### config.mk
export PLATFORM = asap7
export DESIGN_NAME = ahb_resp_mux
export DESIGN_NICKNAME = d
export VERILOG_FILES = /design/src/rtl/ahb_resp_mux.sv
export SDC_FILE = /design/constraint.sdc
export NUM_CORES = 1
export LEC_CHECK = 0
export ABC_AREA = 1
export ABC_CLOCK_PERIOD_IN_PS = 150
export BUFFER_PORTS_ARGS = -buffer_cell BUFx4_ASAP7_75t_R
export CAP_MARGIN = 10
export CORE_ASPECT_RATIO = 1.1
export CORE_MARGIN = 1
export CORE_UTILIZATION = 23
export CORNER = BC
export DETAILED_ROUTE_END_ITERATION = 7
export HOLD_SLACK_MARGIN = 2.0
export SLEW_MARGIN = 20
export SYNTH_ARGS = -nofsm -noshare
export SYNTH_HDL_FRONTEND = slang
export SYNTH_SLANG_ARGS = --single-unit
### constraint.sdc
# times in ps, capacitances in fF
create_clock -name hclk -period 150 [get_ports hclk]
set_input_delay 15 -clock hclk [delete_from_list [all_inputs] [get_ports hclk]]
set_output_delay 15 -clock hclk [all_outputs]
set_load 0.5 [all_outputs]
### src/rtl/ahb_resp_mux.sv
// AHB data-phase response multiplexer with a default slave for unmapped addresses.
// Define AHB_DEFSLV_ERR_EN to build the two-cycle ERROR default slave and its error counter.
module ahb_resp_mux #(
   parameter int unsigned NSLV   = 3,
   parameter int unsigned SELW   = 2,
   parameter int unsigned DWIDTH = 32
) (
   input  logic                   hclk,
   input  logic                   hresetn,
   input  logic [SELW-1:0]        sel_mux,
   input  logic [1:0]             htrans,
   input  logic [NSLV*DWIDTH-1:0] slv_hrdata,
   input  logic [NSLV-1:0]        slv_hreadyout,
   input  logic [NSLV-1:0]        slv_hresp,
   output logic [DWIDTH-1:0]      hrdata,
   output logic                   hready,
   output logic                   hresp,
   output logic [7:0]             err_cnt
);

   logic [SELW-1:0]   dsel_q, dsel_d;
   logic              dmapped_q, dmapped_d;
   logic              sel_mapped;
   logic [DWIDTH-1:0] mux_rdata;
   logic              mux_ready;
   logic              mux_resp;
   logic              def_ready;
   logic              def_resp;

   assign sel_mapped = (32'(sel_mux) < NSLV);

   // Address-phase capture; hready low (slave wait or ERR1) holds the data phase.
   always_comb begin
      dsel_d    = dsel_q;
      dmapped_d = dmapped_q;
      if (hready) begin
         dsel_d    = sel_mux;
         dmapped_d = sel_mapped;
      end
   end

   always_ff @(posedge hclk or negedge hresetn) begin
      if (!hresetn) begin
         dsel_q    <= '1;
         dmapped_q <= 1'b0;
      end else begin
         dsel_q    <= dsel_d;
         dmapped_q <= dmapped_d;
      end
   end

   always_comb begin
      mux_rdata = '0;
      mux_ready = 1'b1;
      mux_resp  = 1'b0;
      for (int unsigned i = 0; i < NSLV; i++) begin
         if (dsel_q == SELW'(i)) begin
            mux_rdata = slv_hrdata[i*DWIDTH +: DWIDTH];
            mux_ready = slv_hreadyout[i];
            mux_resp  = slv_hresp[i];
         end
      end
   end

   always_comb begin
      if (dmapped_q) begin
         hrdata = mux_rdata;
         hready = mux_ready;
         hresp  = mux_resp;
      end else begin
         hrdata = '0;
         hready = def_ready;
         hresp  = def_resp;
      end
   end

`ifdef AHB_DEFSLV_ERR_EN
   localparam logic [1:0] ST_OK   = 2'd0;
   localparam logic [1:0] ST_ERR1 = 2'd1;
   localparam logic [1:0] ST_ERR2 = 2'd2;

   logic [1:0] state_q, state_d;
   logic       dactive_q, dactive_d;
   logic [7:0] err_cnt_q, err_cnt_d;
   logic       unmapped_active;
   logic       unused_htrans;

   assign unmapped_active = !sel_mapped && htrans[1];
   assign unused_htrans   = htrans[0];

   // Next state only moves on a capture (or out of ERR1), so a mapped phase keeps ST_OK.
   always_comb begin
      state_d   = state_q;
      dactive_d = dactive_q;
      if (hready)
         dactive_d = htrans[1];
      case (state_q)
         ST_ERR1: state_d = ST_ERR2;
         ST_OK, ST_ERR2: begin
            if (hready)
               state_d = unmapped_active ? ST_ERR1 : ST_OK;
         end
         default: state_d = ST_OK;
      endcase
   end

   always_comb begin
      err_cnt_d = err_cnt_q;
      if ((state_d == ST_ERR1) && (state_q != ST_ERR1) && (err_cnt_q != 8'hFF))
         err_cnt_d = err_cnt_q + 8'd1;
   end

   always_ff @(posedge hclk or negedge hresetn) begin
      if (!hresetn) begin
         state_q   <= ST_OK;
         dactive_q <= 1'b0;
         err_cnt_q <= '0;
      end else begin
         state_q   <= state_d;
         dactive_q <= dactive_d;
         err_cnt_q <= err_cnt_d;
      end
   end

   assign def_ready = (state_q != ST_ERR1);
   assign def_resp  = dactive_q && ((state_q == ST_ERR1) || (state_q == ST_ERR2));
   assign err_cnt   = err_cnt_q;
`else
   logic unused_htrans;

   assign unused_htrans = &{1'b0, htrans};
   assign def_ready     = 1'b1;
   assign def_resp      = 1'b0;
   assign err_cnt       = '0;
`endif

endmodule
==> metrics.md, run 1 <==
| Metric | Value |
|---|---|
| Status | `complete, but fails checks` |
| Failing checks | `setup timing` |
| Row cnt | `34` |
| Total GRT Usage | `slightly below 7%` |
| Nets | `428` |
| Num CTS Buffers | `3` |
| CP max stage delay | `41 ps` |
| Top-Level Pins | `150` |
| Hold Path Depth | `2` |
| Hold WS | `2.99 ps` |
| Yosys top cell by area | `AOI22x1` |
| Tmin final | `185 ps` |
| Seq/Total Area, Yosys | `under 10%` |
| Max clock buf depth | `2` |
| Hpwl dp | `~570 um` |
| Initial Utilization | `23.4%` |
| Die area | `118 um^2` |
| Antenna-violating nets left | `0` |
| Worst-margin pin slew | `50.5 ps` |
| Worst Setup SP | `dsel_q[0]` |
| Initial DRC Count | `43` |
| Vias in the first global route | `2,231` |
| Remaining DRCs | `0` |
| Diode count | `0` |
| Register-to-register setup slack | `-19 ps` |
| Worst hold endpoint | `dmapped_q` |
| Register bit total from synthesis | `3` |
| Synth top area share | `a little over a quarter` |
| First-pass iteration count of the detailed router | `3` |
| Worst hold start | `sel_mux[1]` |
| Routability cong. | `0.524` |
| Crit-path cells | `BUFx3 -> INVx6 -> NOR2x2 -> BUFx3 -> AOI22x1 -> AOI21x1 -> BUFx4` |
| Final number of max-transition violations | `0` |
| Max VDD drop | `around 0.012 V` |
| Worst EP arrival | `170 ps` |
| Ys Warns | `1` |
| Critical path endpoint category | `output pin` |
| Via density | `5.46` |
| Clk sinks | `3` |
| Layout cell share with drive strength beyond 1 | `59.2%` |
| Most frequent cells in the layout | `BUFx4, AOI21x1, NAND2x1` |
| Synth Area per Inst | `~0.12 um^2` |
| CORE AREA | `approximately 77 um^2` |
| Vias | `2,112` |
| Post-Syn Area | `around 18 um^2` |
| Post-route non-filler standard cell count | `just under 400` |
| Startpoint Class | `flop` |
| Largest net degree at the start of global routing | `13` |
| Pwr Density | `50,700 mW/mm^2` |
| Remaining global-route overflow | `0` |
| Fin crit share | `124%` |
| Slew HR | `84.2%` |
| Required time of the critical path | `135 ps` |
| RR Endpoint | `dsel_q[1]` |
| H-tree Lvls | `1` |
| CTS tree | `built` |
| Min-Delay Path Class | `in2reg` |
| Clock slew at reported path FFs | `7 ps` |
| Placed cells | `371` |
| Fmax | `5400 MHz` |
| Die H | `between 10 and 15 um` |
| Crit Path Max Fanout | `7` |
| Fillcell total | `391` |
| Worst skew pair latency | `25 ps` |
| Worst Reg-to-Reg Cells | `8` |
| Max-cap violation count | `0` |
| Routed wire per std cell | `1.74 um` |
| RSZ-0062 raised after global routing | `true` |
| CP Class | `reg2out` |
| Synthesized instance count | `153` |
| CTS root buffer | `BUFx2` |
| Final worst setup slack | `-35.3 ps` |
| Critical register-to-register path startpoint | `dsel_q[0]` |
| Main area contributors after synthesis | `AOI22x1, AOI21x1, NAND2x1` |
| Die X | `10.4 um` |
| Max stage delay cell, worst path | `DFFASRHQNx1` |
| Overall Power | `around 1900 uW` |
| Register area | `1.14 um^2` |
| Multi-input gate area | `14.3 um^2` |
| Synth unique cells | `21` |
| Setup Skew | `0.905 ps` |
| Commonest non-fill, non-tap cell in the layout | `BUFx4` |
| IO Port Bufs | `139` |
| Top cell family by delay on the critical path | `buffers and inverters` |
| Area Overhead vs Synth | `110%` |
| Static leakage | `0.0247 uW` |
| Worst path bufs/invs | `4` |
| Final wirelength | `about 670 um` |
| Global-route wire length before repair | `1.06 mm` |
| Cell mode on critical path | `BUFx3` |
| Endpoints failing hold | `0` |
| Final Setup Violations | `37` |
-- kinds of logic after synthesis --
family	count (synthesis)	synth area share, %
compound gates	71	51.3
buf+inv	29	14.4
flops	3	6.32
other cells	2	0.486
simple gates	48	27.4
-- final cells by class --
type | count | area share (%)
sequential | 3 | 3.01
inverter | 6 | 1.08
multi-input combinational | 119 | 37.8
timing repair buffer | 176 | 50.8
tie | 11 | 1.27
clock buffer | 4 | 0.771
tap | 68 | 5.24
-- per-layer routing --
metal	wire length [um]	up-vias	global-route usage, %
M6	0	0	0
M3	275	166	12.1
M7	0	-	0
M2	244	1024	15.4
M4	87	65	3.29
M1	-	857	-
M5	64	0	3.24
-- synth_stat cells, drive strengths merged --
| cell type | instances |
|---|---|
| NOR2 | 3 |
| TIELO | 1 |
| BUF | 23 |
| AOI22 | 33 |
| NOR3 | 1 |
| AND2 | 1 |
| AOI21 | 35 |
| INV | 6 |
| NAND2 | 38 |
| OAI21 | 3 |
| NAND3 | 5 |
| DFFASRHQN | 3 |
| TIEHI | 1 |
-- worst max path at each step --
stage,to,depth (start not counted)
after floorplan,hrdata[11],6
after global placement,hrdata[9],6
after detailed placement,hrdata[23],6
after CTS,hrdata[1],7
after global routing,hrdata[2],7
final,hrdata[31],7
-- repair_timing --
action / in CTS / in global routing
gates resized for setup: 41 / 6
setup endpoints to repair: 36 / 37
hold buffers: 2 / 1
cloned: 2 / 1
hold endpoints to repair: 3 / 1
pin swaps: 18 / 8
setup buffers: 5 / 2
-- through the flow --
| stage | setup WS (ps) | TNS, ps | util [%] | area [um^2] |
|---|---|---|---|---|
| after floorplan | 7.81 | 0 | - | 18.4 |
| after CTS | -36.0 | -1152 | 48.6 | 37.4 |
| final | -35.3 | -1174 | 49.2 | 37.8 |
| after global routing | -40.9 | -1388 | 49.2 | 37.8 |
| after detailed placement | -15.4 | -492 | 46.0 | 35.3 |
| after global placement | -14.6 | -475 | 46.0 | 35.3 |
-- sequential cells by signal, summed over array words and instances (netlist names) --
register,cells
dmapped_q,1
dsel_q,2
-- power by group --
part | switching, uW | total (uW) | internal (uW) | leakage (uW)
Combinational | 802 | 1810 | 1010 | 0.0242
Clock | 15.5 | 50.3 | 34.8 | 0.000174
Sequential | 12.2 | 60.2 | 48.1 | 0.000360
Total | 830 | 1920 | 1090 | 0.0247
Power figures use the tool's default switching activity.
==> inputs of run 2 (changes only) <==
Settings changed: CAP_MARGIN 10 to default, PLACE_DENSITY from default to 0.67.
==> run 2 against run 1 <==
The run still ends with setup timing unresolved; via count rose by 0.76%; combinational power is 4% higher; largest power group unchanged; power grew 3.8%; core utilization grew 0.93 points; critical path type unchanged; sequential share of layout area shrank 0.056 points; global-route usage rose by 0.18 points; largest cell class unchanged; critical path depth is 1 higher; maximum frequency shrank 1.5%; non-clock buffer count did not move; flip-flop and latch count did not move.
==> metrics.md, run 2 (synthesis gave the netlist of run 1 again) <==
| Metric | Value |
|---|---|
| Status | `complete, but fails checks (unchanged)` |
| Failing checks | `setup timing (unchanged)` |
| Required time of the critical path | `135 ps (about the same)` |
| Tmin final | `188 ps (was 185 ps)` |
| M4 wire length | `82 um (was 87 um)` |
| Nets | `428 (unchanged)` |
| M4 usage | `3.59% (was 3.29%)` |
| Vias in the first global route | `2,315 (was 2,231)` |
| CTS tree | `built (unchanged)` |
| Num CTS Buffers | `3 (unchanged)` |
| Fin crit share | `125% (was 124%)` |
| Row cnt | `34 (unchanged)` |
| Min-Delay Path Class | `in2reg (unchanged)` |
| M3 global-route usage | `13.1% (was 12.1%)` |
| IO Port Bufs | `139 (unchanged)` |
| Overall Power | `1990 uW (was 1920 uW)` |
| Layout cell share with drive strength beyond 1 | `61.4% (was 59.2%)` |
| Post-route non-filler standard cell count | `387 (unchanged)` |
| Fmax | `5310 MHz (was 5400 MHz)` |
| Hold Path Depth | `2 (unchanged)` |
| CTS root buffer | `BUFx2 (unchanged)` |
| Die H | `11.3 um (unchanged)` |
| Worst Setup SP | `dsel_q[0] (unchanged)` |
| Hpwl dp | `583 um (was 571 um)` |
| RR Endpoint | `dsel_q[1] (unchanged)` |
| Startpoint Class | `flop (unchanged)` |
| M2 GRT Util | `14.4% (was 15.4%)` |
| Setup Skew | `0.872 ps (was 0.905 ps)` |
| Setup TNS | `-1247 ps (was -1174 ps)` |
| Final worst setup slack | `-38.2 ps (was -35.3 ps)` |
| Register-to-register setup slack | `-20 ps (was -19 ps)` |
| Final number of max-transition violations | `0 (unchanged)` |
| Largest net degree at the start of global routing | `19 (was 13)` |
| Diode count | `0 (unchanged)` |
| Largest register FFs | `2 (unchanged)` |
| Critical path endpoint category | `output pin (unchanged)` |
| CP Class | `reg2out (unchanged)` |
| Global-route wire length before repair | `1.08 mm (was 1.06 mm)` |
| Routability cong. | `0.517 (was 0.524)` |
| Endpoints failing hold | `0 (unchanged)` |
| Largest registers | `dsel_q: 2 flops, dmapped_q: 1 flops (unchanged)` |
| Max-cap violation count | `0 (unchanged)` |
| Die area | `118 um^2 (unchanged)` |
| Max clock buf depth | `2 (unchanged)` |
| Hold WS | `2.64 ps (was 2.99 ps)` |
| Remaining global-route overflow | `0 (unchanged)` |
| Max VDD drop | `0.00923 V (was 0.0116 V)` |
| Via density | `5.50 (was 5.46)` |
| Static leakage | `0.0256 uW (was 0.0247 uW)` |
| Wire length on M2 | `240 um (was 244 um)` |
| First-pass iteration count of the detailed router | `2 (was 3)` |
| Worst Reg-to-Reg Cells | `8 (unchanged)` |
| RSZ-0062 raised after global routing | `true (unchanged)` |
| Largest register by flop count | `dsel_q (unchanged)` |
| Most frequent cells in the layout | `BUFx4, BUFx4f, AOI21x1 (was BUFx4, AOI21x1, NAND2x1)` |
| Total GRT Usage | `7.08% (was 6.90%)` |
| M3 Wirelength | `298 um (was 275 um)` |
| Die X | `10.4 um (unchanged)` |
| Placed cells | `368 (was 371)` |
| Top-Level Pins | `150 (unchanged)` |
| Final wirelength | `697 um (was 672 um)` |
| CORE AREA | `76.8 um^2 (unchanged)` |
| Crit path to | `hrdata[10] (was hrdata[31])` |
| Remaining DRCs | `0 (unchanged)` |
| Most utilized layer in the global route result | `M2 (unchanged)` |
| Clk sinks | `3 (unchanged)` |
| Clock slew at reported path FFs | `7 ps (about the same)` |
| Initial Utilization | `23.4% (unchanged)` |
| Commonest non-fill, non-tap cell in the layout | `BUFx4 (unchanged)` |
| Final Setup Violations | `37 (unchanged)` |
| Vias | `2,128 (was 2,112)` |
| Initial DRC Count | `29 (was 43)` |
| Pwr Density | `51,700 mW/mm^2 (was 50,700 mW/mm^2)` |
| Area Overhead vs Synth | `114% (was 110%)` |
| Crit Path Max Fanout | `8 (was 7)` |
| H-tree Lvls | `1 (unchanged)` |
| Antenna-violating nets left | `0 (unchanged)` |
| Critical register-to-register path startpoint | `dsel_q[0] (unchanged)` |
| Worst-margin pin slew | `42.7 ps (was 50.5 ps)` |
| Routed wire per std cell | `1.80 um (was 1.74 um)` |
| Worst skew pair latency | `25 ps (about the same)` |
| Worst EP arrival | `173 ps (was 170 ps)` |
| Slew HR | `86.7% (was 84.2%)` |
## run 2: worst min path at each step
stage                    start   endpoint  slack (ps)
CTS                 sel_mux[0]  dmapped_q           2
finish              sel_mux[0]  dmapped_q           3
detailed placement     hresetn  dmapped_q          13
global placement       hresetn  dmapped_q          13
floorplan              hresetn  dsel_q[0]         -11
global route        sel_mux[0]  dmapped_q           2
## run 2: stage by stage
stage               worst slack (ps)  util [%]  cell area, um^2
floorplan                       7.81         -             18.4
global placement               -19.0      45.6             35.1
detailed placement             -20.5      45.6             35.1
CTS                            -40.6      49.4             38.0
global route                   -44.7      50.2             38.5
finish                         -38.2      50.2             38.5
## run 2: repair_timing
| item | CTS | global route |
|---|---|---|
| resized for setup | 55 | 12 |
| endpoints found under the setup margin | 37 | 37 |
| hold endpoints to repair | 3 | 0 |
| pin swaps | 12 | 27 |
| gates cloned | 4 | 1 |
| hold buffers | 2 | 0 |
| setup buffers | 6 | 4 |
## run 2: area by class of cell
type | count | area, um^2
fillers | 420 | 38.3
repair buffers | 176 | 19.5
multi-input cells | 119 | 14.8
well taps | 68 | 1.98
flip-flops and latches | 3 | 1.14
tie cells | 11 | 0.481
inverters | 6 | 0.408
clock buffers | 4 | 0.292
## run 2: layer usage
| metal | part of all wire, % | up-vias |
|---|---|---|
| M1 | - | 856 |
| M2 | 34 | 1021 |
| M3 | 43 | 169 |
| M4 | 12 | 80 |
| M5 | 11 | 2 |
| M6 | 0 | 0 |
| M7 | 0 | - |
## run 2: critical path, stage by stage (launching register included)
cell and delay, ps:
DFFASRHQNx1 42, BUFx3 18, INVx6 6, NAND2x2 10
INVx4 12, BUFx12f 18, AOI22x1 13, AOI21x1 9
BUFx4f 14
## run 2: report_power, final
| part | total (uW) | internal, uW | switching, uW |
|---|---|---|---|
| Clock | 50.9 | 34.8 | 16.2 |
| Combinational | 1880 | 1040 | 838 |
| Sequential | 60.1 | 48.1 | 12.1 |
| Total | 1990 | 1130 | 866 |
==> inputs of run 3 (changes only) <==
Settings changed: REMOVE_ABC_BUFFERS from default to 1.
==> run 3 against run 2 <==
The flow still finishes with violations (setup timing); count of clock-buffer cells in the layout did not move; flip-flop and latch count did not move; register-to-register slack improved by 4 ps; worst hold slack improved by 0.068 ps; critical path type unchanged.
==> metrics.md, run 3 (synthesis gave the netlist of run 1 again) <==
| Metric | Value |
|---|---|
| Setup Skew | `0.696 ps (was 0.872 ps)` |
| RSZ-0062 raised after global routing | `true (unchanged)` |
| Total GRT Usage | `7.19% (was 7.08%)` |
| Fin crit share | `122% (was 125%)` |
| CP max stage delay | `37 ps (was 42 ps)` |
| Num CTS Buffers | `3 (unchanged)` |
| Register-to-register setup slack | `-16 ps (was -20 ps)` |
| Status | `complete, but fails checks (unchanged)` |
| Final number of max-transition violations | `0 (unchanged)` |
| Die area | `118 um^2 (unchanged)` |
| CP Class | `reg2out (unchanged)` |
| H-tree Lvls | `1 (unchanged)` |
| Largest registers | `dsel_q: 2 flops, dmapped_q: 1 flops (unchanged)` |
| Routed wire per std cell | `1.79 um (was 1.80 um)` |
| Top-Level Pins | `150 (unchanged)` |
| IO Port Bufs | `139 (unchanged)` |
| Area Overhead vs Synth | `109% (was 114%)` |
| Required time of the critical path | `135 ps (about the same)` |
| Hold WS | `2.71 ps (was 2.64 ps)` |
| Fillcell total | `436 (was 420)` |
| Placed Area | `35.0 um^2 (was 35.1 um^2)` |
| Pwr Density | `50,600 mW/mm^2 (was 51,700 mW/mm^2)` |
| Tmin final | `184 ps (was 188 ps)` |
| Max stage delay cell, worst path | `DFFASRHQNx1 (unchanged)` |
| Final wirelength | `679 um (was 697 um)` |
| Antenna-violating nets left | `0 (unchanged)` |
| CORE AREA | `76.8 um^2 (unchanged)` |
| Initial DRC Count | `31 (was 29)` |
| Die X | `10.4 um (unchanged)` |
| Via density | `5.68 (was 5.50)` |
| Slew HR | `85.5% (was 86.7%)` |
| Layout cell share with drive strength beyond 1 | `60.3% (was 61.4%)` |
| Crit-path cells | `BUFx3 -> INVx6 -> NOR2x2 -> BUFx6f -> AOI22x1 -> AOI21x1 -> BUFx4f (was BUFx3 -> INVx6 -> NAND2x2 -> INVx4 -> BUFx12f -> AOI22x1 -> AOI21x1 -> BUFx4f)` |
| Diode count | `0 (unchanged)` |
| Initial Utilization | `23.4% (unchanged)` |
| Max clock buf depth | `2 (unchanged)` |
| Final core occ | `49.0% (was 50.2%)` |
| Failing checks | `setup timing (unchanged)` |
| Commonest non-fill, non-tap cell in the layout | `BUFx4 (unchanged)` |
| Final worst setup slack | `-33.6 ps (was -38.2 ps)` |
| Worst EP arrival | `169 ps (was 173 ps)` |
| Most frequent cells in the layout | `BUFx4, AOI21x1, BUFx4f (was BUFx4, BUFx4f, AOI21x1)` |
| Critical path endpoint category | `output pin (unchanged)` |
| Largest register FFs | `2 (unchanged)` |
| Largest register by flop count | `dsel_q (unchanged)` |
| CTS tree | `built (unchanged)` |
| Worst-margin pin slew | `46.4 ps (was 42.7 ps)` |
| Max VDD drop | `0.0120 V (was 0.00923 V)` |
| Global-route wire length before repair | `1.10 mm (was 1.08 mm)` |
| Multi-input gate area | `14.7 um^2 (was 14.8 um^2)` |
| Placed cells | `367 (was 368)` |
| First-pass iteration count of the detailed router | `3 (was 2)` |
| Vias | `2,159 (was 2,128)` |
| Endpoints failing hold | `0 (unchanged)` |
| Clk sinks | `3 (unchanged)` |
| Remaining DRCs | `0 (unchanged)` |
| Fmax | `5450 MHz (was 5310 MHz)` |
| Row cnt | `34 (unchanged)` |
| Min-Delay Path Class | `in2reg (unchanged)` |
| Clock slew at reported path FFs | `7 ps (about the same)` |
| CTS root buffer | `BUFx2 (unchanged)` |
| Startpoint Class | `flop (unchanged)` |
| Hpwl dp | `582 um (was 583 um)` |
| Register area | `1.14 um^2 (unchanged)` |
| Nets | `421 (was 428)` |
| Max-cap violation count | `0 (unchanged)` |
| Final Setup Violations | `37 (unchanged)` |
| Largest net degree at the start of global routing | `20 (was 19)` |
| Vias in the first global route | `2,315 (unchanged)` |
| Remaining global-route overflow | `0 (unchanged)` |
| Post-route non-filler standard cell count | `380 (was 387)` |
| Die H | `11.3 um (unchanged)` |
| Static leakage | `0.0249 uW (was 0.0256 uW)` |
| Crit Path Max Fanout | `7 (was 8)` |
| Worst skew pair latency | `25 ps (about the same)` |
| Finished Cell Area | `37.7 um^2 (was 38.5 um^2)` |
| Routability cong. | `0.526 (was 0.517)` |
run 3: layout make-up:
cell class / count / area share (%)
Tie cell: 11 / 1.28
Multi-Input combinational cell: 119 / 38.9
Tap cell: 68 / 5.27
Timing Repair Buffer: 169 / 49.7
Clock buffer: 4 / 0.774
Sequential cell: 3 / 3.02
Inverter: 6 / 1.08
run 3: repair_timing:
item	in CTS	in global routing
endpoints found under the setup margin	37	37
endpoints found under the hold margin	3	0
hold buffers	2	0
cloned	3	0
setup buffers	5	2
pin swaps	38	17
resized for setup	56	7
run 3: metal layers:
metal | global-route usage [%] | wire (um) | vias up
M7 | 0 | 0 | -
M6 | 0 | 0 | 0
M5 | 5.20 | 96 | 0
M4 | 2.98 | 69 | 93
M3 | 13.1 | 291 | 180
M2 | 14.3 | 222 | 1043
M1 | - | - | 843
run 3: worst paths after layout:
check                             end  cells after the start        from
setup reg to reg            dsel_q[1]                      9   dsel_q[1]
max in group asynchronous   dsel_q[1]                      3     hresetn
hold / removal              dmapped_q                      2  sel_mux[0]
hold reg to reg             dsel_q[0]                      4   dmapped_q
setup / recovery           hrdata[25]                      7   dsel_q[0]
min in group asynchronous   dmapped_q                      3     hresetn
run 3: power by group:
group | total, uW | internal [uW] | switching, uW
Combinational | 1800 | 981 | 818
Clock | 50.7 | 34.8 | 16.0
Sequential | 55.2 | 48.1 | 7.10
Total | 1910 | 1060 | 841
run 3: stage by stage:
step	setup WS, ps	setup TNS (ps)	total power (uW)
detailed placement	-12.8	-396	1660
floorplan	-92.6	-1662	912
global placement	-11.9	-343	1650
finish	-33.6	-1101	1910
global route	-40.6	-1353	1990
CTS	-33.7	-1097	1900
run 3: critical path: cells and delay by family, from the launching register on:
family                 cells  cell delay, ps
DFF                        1              37
and+or+nand+nor            1              17
AOI/OAI and AO/OA          2              22
buffers and inverters      4              64
